`config.mk`:
```
export PLATFORM = asap7
export DESIGN_NAME = char_disp_queue
export DESIGN_NICKNAME = d
export VERILOG_FILES = /design/src/rtl/char_disp_queue.sv
export SDC_FILE = /design/constraint.sdc
export NUM_CORES = 1
export LEC_CHECK = 0
export ABC_AREA = 0
export BUFFER_PORTS_ARGS = -buffer_cell BUFx2_ASAP7_75t_R
export CAP_MARGIN = 20
export CORE_AREA = 1 1 16.1 16.3
export CORNER = BC
export CTS_CLUSTER_DIAMETER = 20
export CTS_CLUSTER_SIZE = 28
export DETAILED_ROUTE_END_ITERATION = 10
export DIE_AREA = 0 0 17.1 17.3
export PLACE_DENSITY_LB_ADDON = 0.05
export SYNTH_ARGS = -nofsm -noshare
export SYNTH_HDL_FRONTEND = slang
export SYNTH_SLANG_ARGS = --single-unit
export TNS_END_PERCENT = 10
```
`constraint.sdc`:
```
# times in ps, capacitances in fF
create_clock -name phi -period 560 [get_ports phi]
set_input_delay 168 -clock phi [delete_from_list [all_inputs] [get_ports phi]]
set_output_delay 168 -clock phi [all_outputs]
set_load 1 [all_outputs]
```
`src/rtl/char_disp_queue.sv`:
```
// Buffered hex character display: a valid/ready FIFO feeds a two-state show/idle sequencer.
// Each popped code is shown on NDIG active-low seven-segment digits for 2^DIVLOG cycles.
module char_disp_queue #(
  parameter int CW         = 7,
  parameter int DEPTH      = 8,
  parameter int DIVLOG     = 20,
  parameter int NDIG       = 2,
  parameter int BLANK_IDLE = 1
) (
  input  logic                   phi,
  input  logic                   reset,
  input  logic                   in_valid,
  input  logic [CW-1:0]          in_char,
  output logic                   in_ready,
  output logic [7*NDIG-1:0]      disp,
  output logic                   led_busy,
  output logic [$clog2(DEPTH):0] fill
);

  localparam int AW = $clog2(DEPTH);

  typedef enum logic {IDLE, SHOW} state_t;

  // Active-low segment pattern for one hex nibble, bit 0 = seg a ... bit 6 = seg g.
  function automatic logic [6:0] seg7(input logic [3:0] n);
    logic [6:0] on;
    case (n)
      4'h0: on = 7'h3F;
      4'h1: on = 7'h06;
      4'h2: on = 7'h5B;
      4'h3: on = 7'h4F;
      4'h4: on = 7'h66;
      4'h5: on = 7'h6D;
      4'h6: on = 7'h7D;
      4'h7: on = 7'h07;
      4'h8: on = 7'h7F;
      4'h9: on = 7'h6F;
      4'hA: on = 7'h77;
      4'hB: on = 7'h7C;
      4'hC: on = 7'h39;
      4'hD: on = 7'h5E;
      4'hE: on = 7'h79;
      default: on = 7'h71;
    endcase
    return ~on;
  endfunction

  function automatic logic [7*NDIG-1:0] render(input logic [CW-1:0] c);
    logic [4*NDIG-1:0] ext;
    logic [7*NDIG-1:0] r;
    ext         = '0;
    ext[CW-1:0] = c;
    r           = '1;
    for (int unsigned k = 0; k < NDIG; k++) r[7*k +: 7] = seg7(ext[4*k +: 4]);
    return r;
  endfunction

  localparam logic [7*NDIG-1:0] DISP_RST = (BLANK_IDLE != 0) ? '1 : render(CW'(0));

  state_t            state_q, state_d;
  logic [CW-1:0]     mem_q [DEPTH];
  logic [AW-1:0]     wptr_q, rptr_q;
  logic [AW:0]       fill_q;
  logic [DIVLOG-1:0] hold_q, hold_d;
  logic [CW-1:0]     dchar_q, dchar_d;
  logic [7*NDIG-1:0] disp_q, disp_d;
  logic              push, pop;

  assign in_ready = (fill_q != (AW+1)'(DEPTH));
  assign push     = in_valid && in_ready;
  assign fill     = fill_q;
  assign disp     = disp_q;
  assign led_busy = (state_q == SHOW);

  always_comb begin
    state_d = state_q;
    hold_d  = hold_q;
    dchar_d = dchar_q;
    pop     = 1'b0;
    case (state_q)
      IDLE: begin
        if (fill_q != '0) begin
          pop     = 1'b1;
          dchar_d = mem_q[rptr_q];
          hold_d  = '0;
          state_d = SHOW;
        end
      end
      default: begin
        if (hold_q == '1) begin
          if (fill_q != '0) begin
            pop     = 1'b1;
            dchar_d = mem_q[rptr_q];
            hold_d  = '0;
          end else begin
            state_d = IDLE;
          end
        end else begin
          hold_d = hold_q + DIVLOG'(1);
        end
      end
    endcase
    // Output register is loaded from next-state values so a pop shows on the same edge.
    if (state_d == SHOW || BLANK_IDLE == 0) disp_d = render(dchar_d);
    else                                    disp_d = '1;
  end

  always_ff @(posedge phi) begin
    if (reset) begin
      state_q <= IDLE;
      hold_q  <= '0;
      dchar_q <= '0;
      wptr_q  <= '0;
      rptr_q  <= '0;
      fill_q  <= '0;
      disp_q  <= DISP_RST;
    end else begin
      state_q <= state_d;
      hold_q  <= hold_d;
      dchar_q <= dchar_d;
      disp_q  <= disp_d;
      if (push) wptr_q <= wptr_q + AW'(1);
      if (pop)  rptr_q <= rptr_q + AW'(1);
      if (push && !pop)      fill_q <= fill_q + (AW+1)'(1);
      else if (pop && !push) fill_q <= fill_q - (AW+1)'(1);
    end
  end

  always_ff @(posedge phi) begin
    if (push) mem_q[wptr_q] <= in_char;
  end

endmodule

```
==> results of run 1 <==
worst max-delay path by stage:
stage	startpoint	to	depth (start not counted)
final	fill[1]$_SDFFE_PP0P_	in_ready	3
after global routing	fill[1]$_SDFFE_PP0P_	in_ready	3
after CTS	fill[1]$_SDFFE_PP0P_	in_ready	3
after detailed placement	reset	hold_q[0]$_SDFF_PP0_	5
after global placement	reset	hold_q[0]$_SDFF_PP0_	5
after floorplan	hold_q[1]$_SDFF_PP0_	fill[2]$_SDFFE_PP0P_	11
layout make-up:
| class | count | area share |
|---|---|---|
| clock inverters | 5 | 0.0113 |
| flip-flops and latches | 111 | 0.386 |
| multi-input cells | 405 | 0.483 |
| inverters | 69 | 0.0360 |
| well taps | 112 | 0.0389 |
| clock buffers | 11 | 0.0189 |
| repair buffers | 30 | 0.0262 |
cell usage after synthesis (all sizes together), types with 2 or more instances:
master	instances	area [um^2]
OA31	2	0.437
XOR2	3	0.481
OA22	3	0.437
AO31	5	1.17
DFFHQN	111	32.4
OR5	2	0.233
OR3	25	2.23
BUF	29	2.27
AO221	4	0.583
OR2	8	0.700
OA211	30	3.50
NAND2	46	4.02
AND3	26	2.27
OR4	10	1.06
OAI22	2	0.292
INV	69	3.02
NOR2	80	7.00
XNOR2	11	1.76
AND2	23	2.07
OA21	18	1.84
AO21	73	6.39
OAI21	10	1.17
AOI21	11	1.28
AO32	3	0.350
AND4	6	0.612
flip-flops by register name, summed over array words and instances (netlist names), named ones only:
name,flops
wptr_q,3
fill,4
mem_q,56
disp,14
led_busy,1
dchar_q,7
rptr_q,3
hold_q,20
where the power goes:
part           switching, mW  internal, mW
logic                  0.293         0.291
registers             0.0650         0.434
clock network          0.112        0.0827
worst min-delay path: cells and delay by family, from the launching register on:
| family | cells | cell delay (ps) |
|---|---|---|
| flops | 1 | 41 |
| compound gates | 1 | 11 |
| simple gates | 1 | 7 |
routing by layer:
| metal | track usage | vias to the layer above | routed length [um] |
|---|---|---|---|
| M1 | - | 2078 | - |
| M4 | 0.0178 | 26 | 64 |
| M3 | 0.127 | 164 | 746 |
| M5 | 0.0120 | 0 | 23 |
| M7 | 0 | - | 0 |
| M6 | 0 | 0 | 0 |
| M2 | 0.140 | 2762 | 640 |
logic make-up (layout without fill, tap and decap cells):
logic type,count (synthesis),in the layout,share of synthesized area
xor+xnor,14,14,0.0287
compound gates,161,161,0.223
flops,111,111,0.414
simple gates,228,228,0.262
buf+inv,98,115,0.0677
fa+ha+maj,2,2,0.00429
==> flow_metrics.env, run 1 <==
export IMPL_outcome="finished clean"
export IMPL_dr_pass1_iters=2
export IMPL_setup_slack_ps=216
export IMPL_die_h_um=17.3
export IMPL_hold_buffers=0
export IMPL_dp_hpwl_um=1040
export IMPL_final_nets=637
export IMPL_stdcell_count=743
export IMPL_fin_crit_sh=0.613
export IMPL_synthCells=614
export IMPL_worstPathArrival_ps=176
export IMPL_clockBufferDepth=2
export IMPL_numCtsBuffers=9
export IMPL_grt_max_degree=33
export IMPL_port_buffers=29
export IMPL_clock_root_buffer="BUFx4"
export IMPL_cts_repair_resized=0
export IMPL_fill_cells=1088
export IMPL_synth_main_ff_cell="DFFHQNx1"
export IMPL_multi_input_area_um2=40.5
export IMPL_holdWs_ps=45.8
export IMPL_clock_skew_ps=5.31
export IMPL_initial_core_util=0.343
export IMPL_hold_start="mem_q[7][3]$_DFFE_PP_"
export IMPL_cp_slowest_stage_delay_ps=56
export IMPL_powerDensity_nw_per_um2=15200
export IMPL_cp_required_ps=392
export IMPL_syn_nets=625
export IMPL_ys_warn_count=1
export IMPL_via_count=5030
export IMPL_dieWidth_um=17.1
export IMPL_dp_slack_ps=218
export IMPL_io_pins=30
export IMPL_wire_per_inst_um=1.98
export IMPL_hold_viol_final=0
export IMPL_worstHoldEndpoint="mem_q[7][3]$_DFFE_PP_"
export IMPL_wl_um=1470
export IMPL_hp_class="reg2reg"
export IMPL_final_cell_mix="DFFHQNx1, NOR2x1, AO21x1"
export IMPL_rows=56
export IMPL_r2r_slack_ps=224
export IMPL_end_kind="output pin"
export IMPL_place_congestion=0.540
export IMPL_slew_headroom=0.386
export IMPL_grt_pass1_vias=4617
export IMPL_synth_distinct_cells=34
export IMPL_antenna_cells=0
export IMPL_utilization=0.368
export IMPL_worstMarginPinSlew_ps=196
export IMPL_ant_nets=0
export IMPL_ys_seq_area_frac=0.414
export IMPL_core_um2=228
export IMPL_fmax_ghz=2.91
export IMPL_path_delay_family="flip-flops"
export IMPL_leakagePower_nw=50.7
export IMPL_fin_area_um2=83.9
export IMPL_dp_cells=727
export IMPL_via_per_inst=6.77
export IMPL_critPathSlowestCell="DFFHQNx1"
export IMPL_crit_chain="INVx1 > OR4x1 > BUFx2"
export IMPL_finalSetupViolCount=0
export IMPL_critical_path_max_fanout=5
export IMPL_placed_area_um2=81.4
export IMPL_drv_cap=0
export IMPL_critPathLaunchType="flop"
export IMPL_cts_tree="done"
export IMPL_reg2reg_depth=7
export IMPL_drt_iter0_drc=73
export IMPL_r2r_start="hold_q[0]$_SDFF_PP0_"
export IMPL_ff_latch_area_um2=32.4
export IMPL_crit_buf_inv=2
export IMPL_total_power_mw=1.28
export IMPL_layout_commonest_cell="DFFHQNx1"
export IMPL_post_cts_setup_buffers=0
export IMPL_synth_async_reset_ratio=0
export IMPL_tns_ps=0
export IMPL_worstReg2RegEnd="disp[0]$_SDFF_PP1_"
export IMPL_grt_setup_unrepaired="false"
export IMPL_fin_crit_ps=344
export IMPL_clock_latency_ps=54
export IMPL_drive_gt1_frac=0.244
export IMPL_dieArea_um2=296
export IMPL_area_growth_pct=7.33
export IMPL_slew_viol_final=0
export IMPL_synth_area_um2=78.2
export IMPL_postSynthAreaPerCell_um2=0.127
export IMPL_grt_usage=0.0613
export IMPL_critPathKind="reg2out"
export IMPL_clkSinkCount=111
export IMPL_htreeDepth=3
export IMPL_clkSlewWorstSetupHoldPaths_ps=26
export IMPL_drc=0
export IMPL_grt_pass1_wl_um=2340
export IMPL_synth_seq_cells=111
export IMPL_holdPathStages=2
export IMPL_overflow=0
export IMPL_peakVddDrop_uv=3050
(Power assumes the default switching activity.)
==> run 2, diff against run 1 <==
--- a/config.mk
+++ b/config.mk
@@ -5,15 +5,15 @@
 export SDC_FILE = /design/constraint.sdc
 export NUM_CORES = 1
 export LEC_CHECK = 0
-export ABC_AREA = 0
+export ABC_AREA = 1
 export BUFFER_PORTS_ARGS = -buffer_cell BUFx2_ASAP7_75t_R
 export CAP_MARGIN = 20
-export CORE_AREA = 1 1 16.1 16.3
+export CORE_AREA = 1 1 16.5 16.7
 export CORNER = BC
 export CTS_CLUSTER_DIAMETER = 20
 export CTS_CLUSTER_SIZE = 28
 export DETAILED_ROUTE_END_ITERATION = 10
-export DIE_AREA = 0 0 17.1 17.3
+export DIE_AREA = 0 0 17.5 17.7
 export PLACE_DENSITY_LB_ADDON = 0.05
 export SYNTH_ARGS = -nofsm -noshare
 export SYNTH_HDL_FRONTEND = slang
==> constraint.sdc (replaced) <==
# times in ps, capacitances in fF
create_clock -name phi -period 311 [get_ports phi]
set_input_delay 93.3 -clock phi [delete_from_list [all_inputs] [get_ports phi]]
set_output_delay 93.3 -clock phi [all_outputs]
set_load 1 [all_outputs]
==> run 2 against run 1 <==
  * Worst setup slack worse by 180 ps
  * Critical path depth is 6 higher
  * Final area is 7.5% higher
  * Hold slack better by 0.72 ps
  * Synthesized cell count is 10% higher
  * Largest cell class unchanged
==> flow_metrics.env, run 2 <==
export IMPL_outcome="finished clean"
export IMPL_critPathKind="reg2reg"
export IMPL_die_h_um=17.7
export IMPL_overflow=0
export IMPL_p_sw_frac=0.435
export IMPL_dp_hpwl_um=1140
export IMPL_final_cell_mix="DFFHQNx1, NOR2x1, AO21x1"
export IMPL_grt_pass1_wl_um=2590
export IMPL_synth_distinct_cells=29
export IMPL_synthCells=678
export IMPL_fin_crit_sh=0.887
export IMPL_synth_area_um2=82.9
export IMPL_initial_core_util=0.349
export IMPL_antenna_cells=0
export IMPL_drt_iter0_drc=99
export IMPL_leakagePower_nw=53.1
export IMPL_grt_usage=0.0653
export IMPL_total_power_mw=2.38
export IMPL_clock_skew_ps=5.59
export IMPL_postSynthAreaPerCell_um2=0.122
export IMPL_synth_async_reset_ratio=0
export IMPL_pwr_share_seq=0.354
export IMPL_numCtsBuffers=9
export IMPL_final_nets=719
export IMPL_r2r_slack_ps=35
export IMPL_p_switching_mw=1.04
export IMPL_peakVddDrop_uv=6460
export IMPL_yosys_area_top_type_share=0.391
export IMPL_cts_repair_resized=0
export IMPL_dr_pass1_iters=3
export IMPL_grt_pass1_vias=5248
export IMPL_synth_main_ff_cell="DFFHQNx1"
export IMPL_tns_ps=0
export IMPL_registers_top_by_ff_count="mem_q"
export IMPL_rows=57
export IMPL_drive_gt1_frac=0.167
export IMPL_wl_um=1610
export IMPL_post_cts_setup_buffers=0
export IMPL_ys_warn_count=1
export IMPL_hold_viol_final=0
export IMPL_syn_nets=689
export IMPL_layout_commonest_cell="DFFHQNx1"
export IMPL_synthTopCellsByArea="DFFHQNx1, NOR2x1, AO21x1"
export IMPL_combPwrFrac=0.502
export IMPL_io_pins=30
export IMPL_synthMostInstantiatedCell="DFFHQNx1"
export IMPL_critical_path_max_fanout=11
export IMPL_htreeDepth=3
export IMPL_fin_crit_ps=276
export IMPL_cp_slowest_stage_delay_ps=57
export IMPL_slew_viol_final=0
export IMPL_dieArea_um2=310
export IMPL_clock_latency_ps=54
export IMPL_fill_cells=1196
export IMPL_crit_chain="AND3x1 > AND2x4 > INVx1 > BUFx3 > NAND3x1 > NAND2x1 > NAND2x1 > AOI21x1 > NAND3x1"
export IMPL_clkSinkCount=111
export IMPL_ant_nets=0
export IMPL_via_count=5350
export IMPL_clkPwrFrac=0.144
export IMPL_critPathSlowestCell="DFFHQNx1"
export IMPL_synth_commonest_cells="DFFHQNx1, NOR2x1, AO21x1, INVx1, NAND2x1"
export IMPL_cts_tree="done"
export IMPL_synth_seq_cells=111
export IMPL_finalSetupViolCount=0
export IMPL_worstMarginPinSlew_ps=111
export IMPL_powerDensity_nw_per_um2=26400
export IMPL_fmax_ghz=3.63
export IMPL_grt_max_degree=25
export IMPL_dieWidth_um=17.5
export IMPL_hold_buffers=0
export IMPL_cp_required_ps=353
export IMPL_wire_per_inst_um=1.94
export IMPL_clock_root_buffer="BUFx4"
export IMPL_ys_seq_area_frac=0.391
export IMPL_drv_cap=0
export IMPL_grt_setup_unrepaired="false"
export IMPL_clkSlewWorstSetupHoldPaths_ps=28
export IMPL_port_buffers=29
export IMPL_end_kind="flop"
export IMPL_core_um2=238
export IMPL_place_congestion=0.540
export IMPL_hp_class="reg2reg"
export IMPL_slew_headroom=0.652
export IMPL_worstPathArrival_ps=317
export IMPL_largest_register_ffs=56
export IMPL_drc=0
export IMPL_via_per_inst=6.47
export IMPL_area_growth_pct=8.88
export IMPL_p_int_mw=1.35
export IMPL_critPathLaunchType="flop"
export IMPL_yosys_area_top_type="DFFHQNx1"
export IMPL_clockBufferDepth=2
## run 2: cell types whose count changed after synthesis, moves of 22 or more
cell     previous run  this run
OR3x1              24         2
AOI21x1            11        34
OA211x2            30         5
AO21x1             73        97
OAI21x1            10        44
NOR2x1             80       105
## run 2: power groups by stage
stage                     logic, mW  clock network [mW]  registers, mW
after floorplan                1.07                   0          0.859
after global routing           1.27               0.365          0.853
final                          1.20               0.343          0.844
after detailed placement       1.21                   0          0.869
after CTS                      1.21               0.351          0.846
after global placement         1.20                   0          0.868
## run 2: cells by family after synthesis
family | Yosys count | synth area share
adders and majority gates | 2 | 0.00405
buffers and inverters | 113 | 0.0730
DFF | 111 | 0.391
xor gates and xnor gates | 1 | 0.00194
AOI/OAI and AO/OA | 196 | 0.242
and+or+nand+nor | 255 | 0.288
## run 2: routing by layer
layer / global-route usage / vias to the layer above / wire [um]
M1: - / 2242 / -
M2: 0.144 / 2930 / 667
M3: 0.141 / 144 / 844
M4: 0.0174 / 34 / 65
M5: 0.0131 / 0 / 28
M6: 0 / 0 / 0
M7: 0 / - / 0
## run 2: worst max-delay path, delay by kind of cell (launching register included)
| family | cells | cell delay (ps) |
|---|---|---|
| compound gates | 1 | 18 |
| buf+inv | 2 | 41 |
| flops | 1 | 57 |
| simple gates | 6 | 142 |
## run 2: cell type report
class | instances | area (um^2) | area share
clock inverters | 6 | 1.31 | 0.0145
multi-input cells | 454 | 44.5 | 0.493
well taps | 114 | 3.32 | 0.0368
clock buffers | 10 | 1.36 | 0.0150
repair buffers | 45 | 3.57 | 0.0396
inverters | 87 | 3.85 | 0.0427
flip-flops and latches | 111 | 32.4 | 0.359
## run 2: stage by stage
step                cell area, um^2  worst slack [ps]  utilization  cells  hold slack [ps]
finish                         90.2              35.2        0.380    827             46.6
detailed placement             87.6              33.4        0.368    811             46.4
floorplan                      82.9              48.0            -    678             44.7
global placement               87.6              37.0        0.368    811             46.4
global route                   90.2              23.1        0.380    827             49.6
CTS                            90.2              35.6        0.380    827             47.1
## run 2: path summary, 6_finish.rpt
path	depth (start not counted)	from	endpoint
setup / recovery	9	fill[0]$_SDFFE_PP0P_	disp[1]$_SDFF_PP1_
hold / removal	2	hold_q[7]$_SDFF_PP0_	hold_q[7]$_SDFF_PP0_
setup reg to reg	9	fill[0]$_SDFFE_PP0P_	disp[1]$_SDFF_PP1_
hold reg to reg	2	hold_q[7]$_SDFF_PP0_	hold_q[7]$_SDFF_PP0_
==> run 3, diff against run 2 <==
--- a/config.mk
+++ b/config.mk
@@ -7,13 +7,12 @@
 export LEC_CHECK = 0
 export ABC_AREA = 1
 export BUFFER_PORTS_ARGS = -buffer_cell BUFx2_ASAP7_75t_R
-export CAP_MARGIN = 20
-export CORE_AREA = 1 1 16.5 16.7
+export CORE_AREA = 1 1 15.5 15.7
 export CORNER = BC
 export CTS_CLUSTER_DIAMETER = 20
 export CTS_CLUSTER_SIZE = 28
 export DETAILED_ROUTE_END_ITERATION = 10
-export DIE_AREA = 0 0 17.5 17.7
+export DIE_AREA = 0 0 16.5 16.7
 export PLACE_DENSITY_LB_ADDON = 0.05
 export SYNTH_ARGS = -nofsm -noshare
 export SYNTH_HDL_FRONTEND = slang
==> run 3 against run 2 <==
  * Clock skew decreased by 0.99 ps
  * Maximum frequency rose by 0.28%
  * Non-clock buffer count shrank 1
  * Critical path depth is 2 higher
  * Largest cell class unchanged
  * Highest routed layer unchanged
==> flow_metrics.env, run 3 (synthesis results as in run 2) <==
export IMPL_fin_crit_sh=0.884
export IMPL_clkSlewWorstSetupHoldPaths_ps=26
export IMPL_drv_cap=0
export IMPL_worstPathArrival_ps=316
export IMPL_clockBufferDepth=2
export IMPL_registers_top_by_ff_count="mem_q"
export IMPL_io_pins=30
export IMPL_worstReg2RegEnd="disp[1]$_SDFF_PP1_"
export IMPL_ant_nets=0
export IMPL_initial_core_util=0.393
export IMPL_dp_hpwl_um=1120
export IMPL_tns_ps=0
export IMPL_clock_root_buffer="BUFx4"
export IMPL_drive_gt1_frac=0.166
export IMPL_critPathSlowestCell="DFFHQNx1"
export IMPL_outcome="finished clean"
export IMPL_htreeDepth=3
export IMPL_cp_slowest_stage_delay_ps=51
export IMPL_rows=54
export IMPL_grt_pass1_vias=5014
export IMPL_hold_buffers=0
export IMPL_powerDensity_nw_per_um2=26100
export IMPL_dieArea_um2=276
export IMPL_total_power_mw=2.34
export IMPL_via_per_inst=6.52
export IMPL_crit_path_frequent_cell="NAND2x2"
export IMPL_worstHoldEndpoint="hold_q[7]$_SDFF_PP0_"
export IMPL_grt_max_degree=25
export IMPL_hp_class="reg2reg"
export IMPL_clock_skew_ps=4.59
export IMPL_cp_required_ps=352
export IMPL_layout_commonest_cell="DFFHQNx1"
export IMPL_cts_tree="done"
export IMPL_largest_register_ffs=56
export IMPL_r2r_start="hold_q[0]$_SDFF_PP0_"
export IMPL_multi_input_area_um2=44.5
export IMPL_fin_crit_ps=275
export IMPL_clock_latency_ps=53
export IMPL_slew_headroom=0.652
export IMPL_clkSinkCount=111
export IMPL_end_kind="flop"
export IMPL_peakVddDrop_uv=5410
export IMPL_slew_viol_final=0
export IMPL_post_cts_setup_buffers=0
export IMPL_path_delay_family="simple AND/OR/NAND/NOR gates"
export IMPL_hold_start="hold_q[7]$_SDFF_PP0_"
export IMPL_dieWidth_um=16.5
export IMPL_die_h_um=16.7
export IMPL_core_um2=211
export IMPL_finalSetupViolCount=0
export IMPL_critPathLaunchType="flop"
export IMPL_reg2reg_depth=11
export IMPL_overflow=0
export IMPL_cts_repair_resized=0
export IMPL_port_buffers=29
export IMPL_via_count=5345
export IMPL_r2r_slack_ps=36
export IMPL_critPathKind="reg2reg"
export IMPL_numCtsBuffers=9
export IMPL_worstMarginPinSlew_ps=111
export IMPL_fmax_ghz=3.64
export IMPL_grt_setup_unrepaired="false"
export IMPL_final_nets=718
export IMPL_leakagePower_nw=52.7
export IMPL_holdPathStages=2
export IMPL_wire_per_inst_um=1.91
export IMPL_grt_usage=0.0724
export IMPL_crit_buf_inv=1
export IMPL_ff_latch_area_um2=32.4
export IMPL_drt_iter0_drc=82
export IMPL_drc=0
export IMPL_crit_chain="NOR2x2 > NAND2x2 > NOR2x2 > NAND2x2 > OAI21x1 > BUFx3 > NAND3x1 > NAND2x2 > NAND2x1 > AOI21x1 > NAND3x1"
export IMPL_final_cell_mix="DFFHQNx1, NOR2x1, AO21x1"
export IMPL_wl_um=1570
export IMPL_place_congestion=0.535
export IMPL_fill_cells=1050
export IMPL_dr_pass1_iters=4
export IMPL_antenna_cells=0
export IMPL_critical_path_max_fanout=14
export IMPL_area_growth_pct=7.88
export IMPL_hold_viol_final=0
export IMPL_grt_pass1_wl_um=2510
-- run 3: changes by cell type in the layout (fill, tap and decap cells not counted) --
cell / change
BUFx3: -1
CKINVDCx6p67: -2
INVx5: +2
INVx6: +1
BUFx24: -1
INVx3: -1
CKINVDCx5p33: +1
-- run 3: stage by stage --
stage / hold slack [ps] / util / worst slack (ps) / cell area (um^2) / std cells
floorplan: 44.7 / - / 48.0 / 82.9 / 678
global placement: 46.4 / 0.414 / 38.5 / 87.3 / 804
detailed placement: 46.5 / 0.414 / 35.1 / 87.3 / 804
CTS: 47.2 / 0.424 / 35.9 / 89.4 / 820
global route: 49.1 / 0.424 / 24.8 / 89.4 / 820
finish: 46.5 / 0.424 / 36.0 / 89.4 / 820
-- run 3: how the worst max path moves through the flow --
| stage | endpoint | start | slack (ps) | cells past startpoint |
|---|---|---|---|---|
| after floorplan | fill[2]$_SDFFE_PP0P_ | hold_q[0]$_SDFF_PP0_ | 48 | 14 |
| after global routing | disp[0]$_SDFF_PP1_ | fill[0]$_SDFFE_PP0P_ | 25 | 11 |
| after detailed placement | disp[5]$_SDFF_PP1_ | hold_q[0]$_SDFF_PP0_ | 35 | 12 |
| after global placement | disp[5]$_SDFF_PP1_ | hold_q[0]$_SDFF_PP0_ | 39 | 12 |
| final | disp[1]$_SDFF_PP1_ | hold_q[0]$_SDFF_PP0_ | 36 | 11 |
| after CTS | disp[1]$_SDFF_PP1_ | hold_q[0]$_SDFF_PP0_ | 36 | 11 |
-- run 3: area by class of cell --
type                            instances  area share
Clock buffer                            9      0.0103
Clock inverter                          7      0.0132
Inverter                               87      0.0431
Multi-Input combinational cell        454       0.497
Sequential cell                       111       0.362
Tap cell                              108      0.0352
Timing Repair Buffer                   44      0.0390
-- run 3: power by group --
| group | switching (mW) | internal [mW] |
|---|---|---|
| Sequential | 0.0855 | 0.759 |
| Clock | 0.209 | 0.0915 |
| Combinational | 0.742 | 0.449 |
-- run 3: metal layers --
metal	wire length, um	part of all wire	track usage	up-vias
M7	0	0	0	-
M6	0	0	0	0
M5	28	0.018	0.0157	0
M4	71	0.045	0.0169	30
M3	840	0.54	0.160	147
M2	629	0.40	0.156	2928
M1	-	-	-	2240
-- run 3: worst reg2reg max path: cells and delay by family, from the launching register on --
kind,cells,stage delay [ps]
and+or+nand+nor,8,152
AOI/OAI and AO/OA,2,33
buffers and inverters,1,30
DFF,1,51
